<file path="src/rtl/plic_mt.sv">
// Multi-target platform-level interrupt controller: per-source priority, per-target
// enable/threshold, claim/complete, registered arbitration. Optional edge mode: PLIC_EDGE_TRIGGER_EN.
module plic_mt #(
    parameter int N_SOURCES = 32,
    parameter int N_TARGETS = 2,
    parameter int PRIO_BITS = 3
) (
    input  logic                 CLK,
    input  logic                 RST,
    input  logic [N_SOURCES-1:0] hw_interrupt_requests,
    input  logic [31:0]          addr,
    input  logic                 ren,
    input  logic                 wen,
    input  logic [31:0]          wdata,
    output logic [31:0]          rdata,
    output logic [N_TARGETS-1:0] irq
);
    localparam int ID_W = 5;
    localparam logic [N_SOURCES-1:0] SRC_MASK = {{(N_SOURCES-1){1'b1}}, 1'b0};

    logic [PRIO_BITS-1:0] prio       [N_SOURCES];
    logic [N_SOURCES-1:0] enable     [N_TARGETS];
    logic [PRIO_BITS-1:0] threshold  [N_TARGETS];
    logic [ID_W-1:0]      best_id    [N_TARGETS];
    logic [PRIO_BITS-1:0] best_prio  [N_TARGETS];
    logic [ID_W-1:0]      nxt_id     [N_TARGETS];
    logic [PRIO_BITS-1:0] nxt_prio   [N_TARGETS];
    logic [N_SOURCES-1:0] pending, in_service, req, claim_mask, done_mask;
    logic [ID_W-1:0]      claim_id;
    logic [31:0]          rd_val;

    // Bus: ren/wen are single-cycle strobes, never both high; no backpressure.
    // A write commits on the strobe edge, read data appears the cycle after ren.
    logic [9:0] a;
    logic [5:0] prio_idx;
    logic [3:0] tgt_idx;
    logic [1:0] tgt_reg;
    logic       prio_hit, tgt_hit;
    logic       unused_bits;

    assign a           = addr[9:0];
    assign prio_idx    = a[7:2];
    assign tgt_idx     = a[7:4];
    assign tgt_reg     = a[3:2];
    assign prio_hit    = (a[9:8] == 2'b00) && (prio_idx != 6'd0) && (int'(prio_idx) < N_SOURCES);
    assign tgt_hit     = (a[9:8] == 2'b10) && (int'(tgt_idx) < N_TARGETS);
    assign unused_bits = ^{addr[31:10], addr[1:0], wdata};

`ifdef PLIC_EDGE_TRIGGER_EN
    logic [N_SOURCES-1:0] trigger, hw_prev;

    always_ff @(posedge CLK) begin
        if (RST) begin
            trigger <= '0;
            hw_prev <= '0;
        end else begin
            hw_prev <= hw_interrupt_requests;
            if (wen && a == 10'h104)
                trigger <= wdata[N_SOURCES-1:0] & SRC_MASK;
        end
    end

    assign req = ((hw_interrupt_requests & ~trigger) |
                  (hw_interrupt_requests & ~hw_prev & trigger)) & SRC_MASK;
`else
    assign req = hw_interrupt_requests & SRC_MASK;
`endif

    // Ascending scan with strict '>' leaves ties with the lowest id.
    always_comb begin
        for (int t = 0; t < N_TARGETS; t++) begin
            nxt_id[t]   = '0;
            nxt_prio[t] = '0;
            for (int i = 1; i < N_SOURCES; i++) begin
                if (pending[i] && enable[t][i] && prio[i] > nxt_prio[t]) begin
                    nxt_id[t]   = ID_W'(i);
                    nxt_prio[t] = prio[i];
                end
            end
        end
    end

    always_comb begin
        claim_id   = '0;
        claim_mask = '0;
        done_mask  = '0;
        for (int t = 0; t < N_TARGETS; t++) begin
            if (ren && tgt_hit && tgt_reg == 2'd2 && tgt_idx == 4'(t))
                claim_id = best_id[t];
            if (wen && tgt_hit && tgt_reg == 2'd2 && tgt_idx == 4'(t)) begin
                for (int i = 1; i < N_SOURCES; i++)
                    if (wdata[4:0] == 5'(i) && enable[t][i])
                        done_mask[i] = 1'b1;
            end
        end
        for (int i = 1; i < N_SOURCES; i++)
            if (claim_id == ID_W'(i))
                claim_mask[i] = 1'b1;
    end

    always_comb begin
        rd_val = '0;
        if (prio_hit) begin
            for (int i = 1; i < N_SOURCES; i++)
                if (prio_idx == 6'(i))
                    rd_val[PRIO_BITS-1:0] = prio[i];
        end
        if (a == 10'h100)
            rd_val[N_SOURCES-1:0] = pending;
`ifdef PLIC_EDGE_TRIGGER_EN
        if (a == 10'h104)
            rd_val[N_SOURCES-1:0] = trigger;
`endif
        if (tgt_hit) begin
            for (int t = 0; t < N_TARGETS; t++) begin
                if (tgt_idx == 4'(t)) begin
                    case (tgt_reg)
                        2'd0:    rd_val[N_SOURCES-1:0] = enable[t];
                        2'd1:    rd_val[PRIO_BITS-1:0] = threshold[t];
                        2'd2:    rd_val[ID_W-1:0]      = best_id[t];
                        default: rd_val                = '0;
                    endcase
                end
            end
        end
    end

    always_ff @(posedge CLK) begin
        if (RST) begin
            rdata      <= '0;
            pending    <= '0;
            in_service <= '0;
            for (int i = 0; i < N_SOURCES; i++)
                prio[i] <= '0;
            for (int t = 0; t < N_TARGETS; t++) begin
                enable[t]    <= '0;
                threshold[t] <= '0;
                best_id[t]   <= '0;
                best_prio[t] <= '0;
            end
        end else begin
            if (ren)
                rdata <= rd_val;
            // A claim on the same edge as a gateway set wins.
            pending    <= (pending | (req & ~in_service)) & ~claim_mask;
            in_service <= (in_service | claim_mask) & ~done_mask;
            if (wen && prio_hit) begin
                for (int i = 1; i < N_SOURCES; i++)
                    if (prio_idx == 6'(i))
                        prio[i] <= wdata[PRIO_BITS-1:0];
            end
            for (int t = 0; t < N_TARGETS; t++) begin
                if (wen && tgt_hit && tgt_idx == 4'(t)) begin
                    if (tgt_reg == 2'd0)
                        enable[t] <= wdata[N_SOURCES-1:0] & SRC_MASK;
                    if (tgt_reg == 2'd1)
                        threshold[t] <= wdata[PRIO_BITS-1:0];
                end
                // Drop the just-claimed id everywhere so no target raises a stale irq.
                if (claim_id != '0 && (best_id[t] == claim_id || nxt_id[t] == claim_id)) begin
                    best_id[t]   <= '0;
                    best_prio[t] <= '0;
                end else begin
                    best_id[t]   <= nxt_id[t];
                    best_prio[t] <= nxt_prio[t];
                end
            end
        end
    end

    always_comb begin
        for (int t = 0; t < N_TARGETS; t++)
            irq[t] = best_prio[t] > threshold[t];
    end

endmodule

</file>
<file path="config.mk">
export PLATFORM = ihp-sg13g2
export DESIGN_NAME = plic_mt
export DESIGN_NICKNAME = d
export VERILOG_FILES = /design/src/rtl/plic_mt.sv
export SDC_FILE = /design/constraint.sdc
export NUM_CORES = 1
export LEC_CHECK = 0
export ABC_AREA = 1
export BUFFER_PORTS_ARGS = -buffer_cell sg13g2_buf_1
export CORE_MARGIN = 20
export CORE_UTILIZATION = 30
export DETAILED_ROUTE_END_ITERATION = 10
export PLACE_DENSITY_LB_ADDON = 0.12
export SETUP_SLACK_MARGIN = 0.5
export SKIP_CTS_REPAIR_TIMING = 1
export SYNTH_ARGS = -nofsm -noshare
export SYNTH_HDL_FRONTEND = slang
export SYNTH_SLANG_ARGS = --single-unit
export TNS_END_PERCENT = 10
</file>
<file path="constraint.sdc">
create_clock -name CLK -period 16.4 [get_ports CLK]
set_clock_uncertainty 0.2 [all_clocks]
set_input_delay 0 -clock CLK [delete_from_list [all_inputs] [get_ports CLK]]
set_output_delay 0 -clock CLK [all_outputs]
set_load 0.05 [all_outputs]
</file>
==> flow_summary.ini, run 1 <==
[status]
outcome = finished clean

[min_path]
hp-class = in -> reg
hp-start = wdata[0]

[logic_synthesis]
synth_ff_type = dfrbpq_1
netlist_area_sq_mm = 0.03777
yosys_register_bits = 271
synth_seq_area_share_pct = 35.15
synth.distinct_cells = 32
yosys_warnings = 1
synthCells = 2892
avgSynthCellArea_sq_um = 13.06

[sta]
fin_crit_ps = 12650
final-hold-violation-count = 0
drv_fanout = 0
period_share_pct = 77.16
final-setup-viol-count = 0
report.final.slew_viol_count = 0
holdWs_ps = 64.07
timing.setup.tns_ps = 0
fin_ws_ps = 3745
rsz0062_at_grt = no
worst_pin_slew_ps = 1595
fmax_ghz = 0.07902
maxSlewHeadroom_pct = 36.41

[placement]
hpwl_mm = 95.04
dpl_worst_slack_ps = 3812
port_buffers = 110
dp.cells = 3187
place.gp.congestion = 0.5294
post_dp_cell_area_sq_mm = 0.03866

[cells_and_area]
fin_nets = 3404
layoutNonFillerInstCount = 3309
area_delta_synth_final_pct = 11.37
drive_above_1_share_pct = 19.82
multi_input_comb_area_sq_mm = 0.02023
fillers = 8392
diodes = 0
final_area_sq_mm = 0.04206
seqCellArea_sq_mm = 0.01328

[floorplan]
core-area_sq_mm = 0.1245
num_tap_cells = 0
die_h_um = 394.8
start_util_pct = 30.33
die_w_um = 394.8
dieArea_sq_mm = 0.1559
ioPinCount = 134
rows = 93

[worst_setup_path]
crit_slowest_cell = buf_1
cp.required_ps = 16360
startpoint = pending[1]
worstSetupPathType = reg -> reg
cpMostUsedCell = nand2_2
cp_data_arrival_time_ps = 12610
cp-start-kind = register
cp_max_fo = 8
cpPeakStageDelay_ps = 270
r2r_start = pending[1]
end_kind = register

[global_route]
grt_pass1_vias = 20210
grt_start_max_net_pins = 9
grt_use_total_pct = 9.398
grt_pass1_wl_mm = 161.8
grt_overflow = 0
antenna_found_initial = 0

[clock_network]
cts_buffers = 43
clk_latency_ps = 290
cts_tree = built
htreeDepth = 3
clockBufferDepth = 3
clk_pin_slew_ps = 30
cts-root-buf = buf_16
cts.sinks = 271

[drt]
drc = 0
first_pass_iters = 5
num_vias = 20390
routed_via_density = 6.162
ant_nets = 0
first_iter_violations = 1146
drt-wirelength-per-cell_um = 34.49
routed_wl_mm = 114.1

[pwr]
power.density_mw_per_mm2 = 40.00
ir_drop_v = 0.001467
power.leakage_nw = 5318

[flow_run]
drv_cap = 0
-- path summary, 6_finish.rpt --
check | end | slack (ps) | cells past startpoint
worst min register to register | pending[1] | 100 | 2
worst min-delay path | prio[1][45] | 60 | 5
worst max-delay path | best_prio[0][0] | 3750 | 186
worst max register to register | best_prio[0][0] | 3750 | 186
-- cell usage in the layout (no fill, tap or decap), drive strengths merged, types with 87 or more instances in the layout --
master,Yosys,routed
tiehi,1,271
nor2,240,240
nand2,772,772
inv,269,270
a21oi,276,276
o21ai,228,228
nor3,95,95
nor2b,87,87
nand3,263,263
buf,192,266
dfrbpq,271,271
-- final cells by class --
| type | instances | area share, % |
|---|---|---|
| inverter | 269 | 3.826 |
| timing repair buffer | 289 | 6.539 |
| clock inverter | 1 | 0.01294 |
| sequential | 271 | 31.56 |
| tie | 271 | 4.676 |
| clock buffer | 49 | 5.284 |
| multi-input combinational | 2159 | 48.10 |
-- flip-flops by register name, indices dropped and copies added (netlist names) --
register and cells:
best_id 10, best_prio 6, enable 62, in_service 31
pending 31, prio 93, rdata 32, threshold 6
-- worst max-delay path, delay by kind of cell (launching register included) --
kind | cells | cell delay, ps
and+or+nand+nor | 181 | 11430
AOI/OAI and AO/OA | 3 | 240
buffers and inverters | 2 | 430
DFF | 1 | 180
-- Yosys cell counts (2+ instances only) --
master	number	area, sq um
dfrbpq_1	271	13280
and2_1	15	136.1
a21oi_1	217	1969
nand2b_2	2	29.03
and3_1	2	25.40
nor2_2	6	65.32
o21ai_1	228	2068
nor3_1	95	861.8
a22oi_1	85	922.1
nand4_1	22	239.5
inv_4	8	87.09
buf_1	117	849.1
buf_4	14	203.2
buf_8	54	1274
a221oi_1	12	174.2
inv_1	205	1116
xnor2_1	4	58.06
nor2_1	234	1698
a21o_1	9	114.3
nor2b_1	14	127.0
nand3_1	263	2386
nand2_2	403	4387
buf_16	7	317.5
inv_2	56	406.4
a21oi_2	59	856.4
nor4_1	36	391.9
nand2b_1	9	81.65
nand2_1	369	2678
nor2b_2	73	927.2
-- kinds of logic (layout without fill, tap and decap cells) --
group | after synthesis | count (layout) | share of synthesized area, %
and+or+nand+nor | 1544 | 1544 | 37.20
muxes | 1 | 1 | 0.04804
DFF | 271 | 271 | 35.15
AOI/OAI and AO/OA | 610 | 610 | 16.16
other | 1 | 271 | 0.01922
xor gates and xnor gates | 4 | 4 | 0.1537
buffers and inverters | 461 | 608 | 11.26
-- power breakdown --
group / internal [mW] / switching [mW] / total (mW)
clock network: 0.435 / 0.227 / 0.666
registers: 0.910 / 0.0154 / 0.926
logic: 0.0298 / 0.0603 / 0.0905
total: 1.37 / 0.303 / 1.68
-- metal layers --
| metal | share of wire [%] | vias to the layer above | wire (um) | track usage, % |
|---|---|---|---|---|
| Metal5 | 0.14 | - | 164 | 0.04604 |
| Metal4 | 3.6 | 6 | 4067 | 0.1920 |
| Metal3 | 50 | 544 | 57190 | 17.17 |
| Metal2 | 46 | 9497 | 52720 | 20.43 |
| Metal1 | - | 10340 | - | - |
-- per-stage QoR --
step                      total power [mW]  utilization (%)
after floorplan                     0.9892                -
after global placement               1.011            31.04
after detailed placement             1.012            31.04
after CTS                            1.673            32.83
after global routing                 1.721            33.78
final                                1.683            33.78
Power figures use the tool's default switching activity.
==> inputs of run 2 (changes only) <==
==> constraint.sdc (replaced) <==
create_clock -name CLK -period 11.1 [get_ports CLK]
set_clock_uncertainty 0.2 [all_clocks]
set_input_delay 0 -clock CLK [delete_from_list [all_inputs] [get_ports CLK]]
set_output_delay 0 -clock CLK [all_outputs]
set_load 0.05 [all_outputs]
==> flow_summary.ini, run 2 (same netlist as run 1, synthesis figures left out) <==
[status]
outcome = complete, but fails checks
violations = setup timing

[sta]
worst_pin_slew_ps = 1198
maxSlewHeadroom_pct = 52.22
drv_fanout = 0
fmax_ghz = 0.08671
fin_crit_ps = 11530
fin_ws_ps = -432.4
period_share_pct = 103.9
rsz0062_at_grt = yes
final-hold-violation-count = 0
final-setup-viol-count = 16
report.final.slew_viol_count = 0

[floorplan]
num_tap_cells = 0
rows = 93
die_h_um = 394.8
ioPinCount = 134
dieArea_sq_mm = 0.1559
die_w_um = 394.8
start_util_pct = 30.33
core-area_sq_mm = 0.1245

[drt]
wl_metal4_mm = 4.104
wl_metal2_mm = 54.14
ant_nets = 0
drc = 0
first_iter_violations = 1297
first_pass_iters = 5
num_vias = 21450
routed_wl_mm = 115.7
dr_wl_metal3_mm = 57.36
routed_via_density = 6.012
drt-wirelength-per-cell_um = 32.44

[clock_network]
clk_pin_slew_ps = 30
htreeDepth = 3
clockBufferDepth = 3
cts-root-buf = buf_16
cts_tree = built
cts_buffers = 43
cts.sinks = 271
clk_latency_ps = 280

[min_path]
hold_path_depth = 3
holdPathEnd = enable[0][30]
hp-start = addr[4]
hp-class = in -> reg

[global_route]
grt_pass1_wl_mm = 163.3
antenna_found_initial = 0
grt_pass1_vias = 20660
grt_use_total_pct = 9.456
grt_overflow = 0
grt_start_max_net_pins = 9

[cells_and_area]
seqCellArea_sq_mm = 0.01328
final_cell_mix = buf_1 (472), nand2_2 (413), nand2_1 (359), tiehi (271), dfrbpq_1 (267)
largest_register_ffs = 93
top_regs = prio: 93 flops, enable: 62 flops, rdata: 32 flops
diodes = 0
fin_nets = 3662
finish.utilization_pct = 35.37
final_area_sq_mm = 0.04405
fillers = 8357
largest_register = prio
drive_above_1_share_pct = 19.04
multi_input_comb_area_sq_mm = 0.02030
area_delta_synth_final_pct = 16.62
final_common_cell = buf_1

[worst_setup_path]
cp-start-kind = register
cp.required_ps = 11070
end_kind = register
cp_max_fo = 7
crit_slowest_cell = dfrbpq_2
worstSetupPathType = reg -> reg
reg2reg_setup_slack_ps = -430
worstReg2RegEnd = best_id[0][4]
r2r_start = prio[0][4]
cp_data_arrival_time_ps = 11500
cpMostUsedCell = nand2_2
rr_worst_depth = 188
cpPeakStageDelay_ps = 220

[flow_run]
drv_cap = 0

[placement]
post_dp_cell_area_sq_mm = 0.04007
place.gp.congestion = 0.5430
hpwl_mm = 95.77
port_buffers = 110

[pwr]
power.leakage_nw = 5198
ir_drop_v = 0.003238
power.density_mw_per_mm2 = 56.51
-- run 2: worst max path at each step --
stage	from	to	slack (ps)
5_1_grt	prio[0][5]	best_id[0][4]	-1460
4_1_cts	pending[1]	best_id[0][3]	-460
3_5_place_dp	pending[1]	best_prio[0][2]	-430
2_1_floorplan	prio[0][5]	best_id[1][2]	500
3_3_place_gp	pending[1]	best_id[0][3]	-40
6_report	prio[0][4]	best_id[0][4]	-430
-- run 2: final cells by class --
type / instances / share of cell area (%)
Multi-Input combinational cell: 2159 / 46.09
Sequential cell: 271 / 30.16
Tie cell: 271 / 4.465
Timing Repair Buffer: 547 / 10.57
Clock buffer: 49 / 5.046
Clock inverter: 1 / 0.01236
Inverter: 269 / 3.654
-- run 2: routing by layer --
| metal | track usage [%] | part of all wire (%) |
|---|---|---|
| Metal5 | 0 | 0.086 |
| Metal4 | 0.1217 | 3.5 |
| Metal3 | 17.26 | 50 |
| Metal2 | 20.70 | 47 |
-- run 2: through the flow --
| step | worst slack, ps | hold slack (ps) | std cells | total power [mW] | setup TNS (ps) |
|---|---|---|---|---|---|
| global placement | -42.96 | -12.21 | 3374 | 1.497 | -281.7 |
| detailed placement | -425.0 | -7.879 | 3374 | 1.499 | -4997 |
| global route | -1458 | 34.34 | 3567 | 2.545 | -22130 |
| floorplan | 495.6 | -76.86 | 3162 | 1.462 | 0 |
| CTS | -464.4 | -360.9 | 3424 | 2.471 | -5668 |
| finish | -432.4 | 49.16 | 3567 | 2.489 | -4758 |
-- run 2: worst max-delay path: cells and delay by family (launching register included) --
family	cells	cell delay, ps
AND/OR/NAND/NOR	177	10190
buffers and inverters	8	530
flip-flops	1	220
AO/OA/AOI/OAI	3	210
-- run 2: power breakdown --
group | total [mW] | internal [mW] | switching, mW
Clock | 0.980 | 0.642 | 0.334
Combinational | 0.139 | 0.0476 | 0.0911
Sequential | 1.37 | 1.34 | 0.0246
==> inputs of run 3 (changes only) <==
--- a/config.mk
+++ b/config.mk
@@ -6,9 +6,10 @@
 export NUM_CORES = 1
 export LEC_CHECK = 0
 export ABC_AREA = 1
+export ABC_CLOCK_PERIOD_IN_PS = 11100
 export BUFFER_PORTS_ARGS = -buffer_cell sg13g2_buf_1
 export CORE_MARGIN = 20
-export CORE_UTILIZATION = 30
+export CORE_UTILIZATION = 40
 export DETAILED_ROUTE_END_ITERATION = 10
 export PLACE_DENSITY_LB_ADDON = 0.12
 export SETUP_SLACK_MARGIN = 0.5
==> flow_summary.ini, run 3 (same netlist as run 1, synthesis figures left out) <==
[clock_network]
cts.sinks = 271
clk_pin_slew_ps = 20
clockBufferDepth = 3
cts_tree = built
clk_latency_ps = 280
htreeDepth = 3
cts_buffers = 43
cts-root-buf = buf_16

[worst_setup_path]
reg2reg_setup_slack_ps = -440
r2r_start = prio[0][5]
cp_data_arrival_time_ps = 11490
cp_max_fo = 7
crit_slowest_cell = dfrbpq_2
worstReg2RegEnd = best_prio[1][2]
worstSetupPathType = reg -> reg
cp-start-kind = register
rr_worst_depth = 181
cp.required_ps = 11050
cpMostUsedCell = nand2_2
cpPeakStageDelay_ps = 210
end_kind = register

[global_route]
grt_use_total_pct = 11.30
grt_pass1_vias = 20170
antenna_found_initial = 0
grt_overflow = 0
grt_pass1_wl_mm = 154.7
grt_start_max_net_pins = 9

[placement]
place.gp.congestion = 0.5153
hpwl_mm = 89.47
dpl_worst_slack_ps = -308.8
port_buffers = 110

[sta]
period_share_pct = 104.0
final-hold-violation-count = 0
drv_fanout = 0
report.final.slew_viol_count = 0
rsz0062_at_grt = yes
fin_crit_ps = 11540
fin_ws_ps = -440.3
fmax_ghz = 0.08665
worst_pin_slew_ps = 1285
final-setup-viol-count = 16
maxSlewHeadroom_pct = 48.74

[cells_and_area]
drive_above_1_share_pct = 19.85
final_common_cell = nand2_2
fin_nets = 3561
largest_register_ffs = 93
largest_register = prio
top_regs = prio: 93 flops, enable: 62 flops, rdata: 32 flops
fillers = 5835
final_cell_mix = nand2_2 (414), buf_1 (371), nand2_1 (358), tiehi (271), dfrbpq_1 (266)
finish.utilization_pct = 46.74
area_delta_synth_final_pct = 14.79

[drt]
drt-wirelength-per-cell_um = 31.24
num_vias = 21500
routed_via_density = 6.200
ant_nets = 0
routed_wl_mm = 108.3
first_iter_violations = 1504
drc = 0
first_pass_iters = 7

[floorplan]
die_w_um = 347.3
die_h_um = 347.3
ioPinCount = 134
start_util_pct = 40.72
dieArea_sq_mm = 0.1206
rows = 80
core-area_sq_mm = 0.09275
num_tap_cells = 0

[status]
violations = setup timing
outcome = complete, but fails checks

[min_path]
holdPathEnd = prio[1][20]
hp-start = wdata[2]
hp-class = in -> reg
hold_path_depth = 5

[pwr]
power.density_mw_per_mm2 = 57.13
ir_drop_v = 0.002272
power.leakage_nw = 3263

[flow_run]
drv_cap = 0
-- run 3: metal layers --
metal   track usage, %  up-vias  wire, um
Metal1               -    10650         -
Metal5         0.02527        -       310
Metal3           17.99      871     47090
Metal2           27.51     9949     53140
Metal4          0.6683       25      7771
-- run 3: layout make-up --
type	count	area [sq um]	share of cell area, %
multi-input combinational	2159	20320	46.88
sequential	271	13290	30.64
timing repair buffer	446	3937	9.081
clock buffer	49	2223	5.127
tie	271	1967	4.537
inverter	269	1609	3.712
clock inverter	1	5.443	0.01255
antenna	1	5.443	0.01255
-- run 3: worst max path at each step --
stage | start | cells past startpoint | end | slack (ps)
after global placement | pending[1] | 176 | best_prio[0][0] | 90
after detailed placement | prio[0][4] | 181 | best_prio[0][0] | -310
final | prio[0][5] | 181 | best_prio[1][2] | -440
after CTS | pending[1] | 181 | best_id[1][3] | -350
after floorplan | prio[0][5] | 190 | best_id[1][2] | 500
after global routing | prio[0][5] | 185 | best_prio[0][2] | -1450
-- run 3: critical path: cells and delay by family (launching register included) --
| family | cells | cell delay (ps) |
|---|---|---|
| buffers and inverters | 1 | 110 |
| AND/OR/NAND/NOR | 173 | 10340 |
| AO/OA/AOI/OAI | 7 | 500 |
| flip-flops | 1 | 210 |
-- run 3: through the flow --
step           instance area (sq um)  std cells  power [mW]  hold slack, ps  setup TNS (ps)
2_1_floorplan                  39760       3162       1.462          -76.86               0
3_3_place_gp                   39640       3315       1.491          -10.34               0
3_5_place_dp                   39640       3315       1.494          -10.34           -4815
4_1_cts                        41870       3365       2.457          -335.6           -5406
5_1_grt                        43350       3466       2.527           3.949          -22710
6_report                       43360       3467       2.477           33.28           -5507
-- run 3: report_power, final --
group | internal (mW) | switching [mW]
combinational | 0.0461 | 0.0882
sequential | 1.34 | 0.0230
clock | 0.642 | 0.329
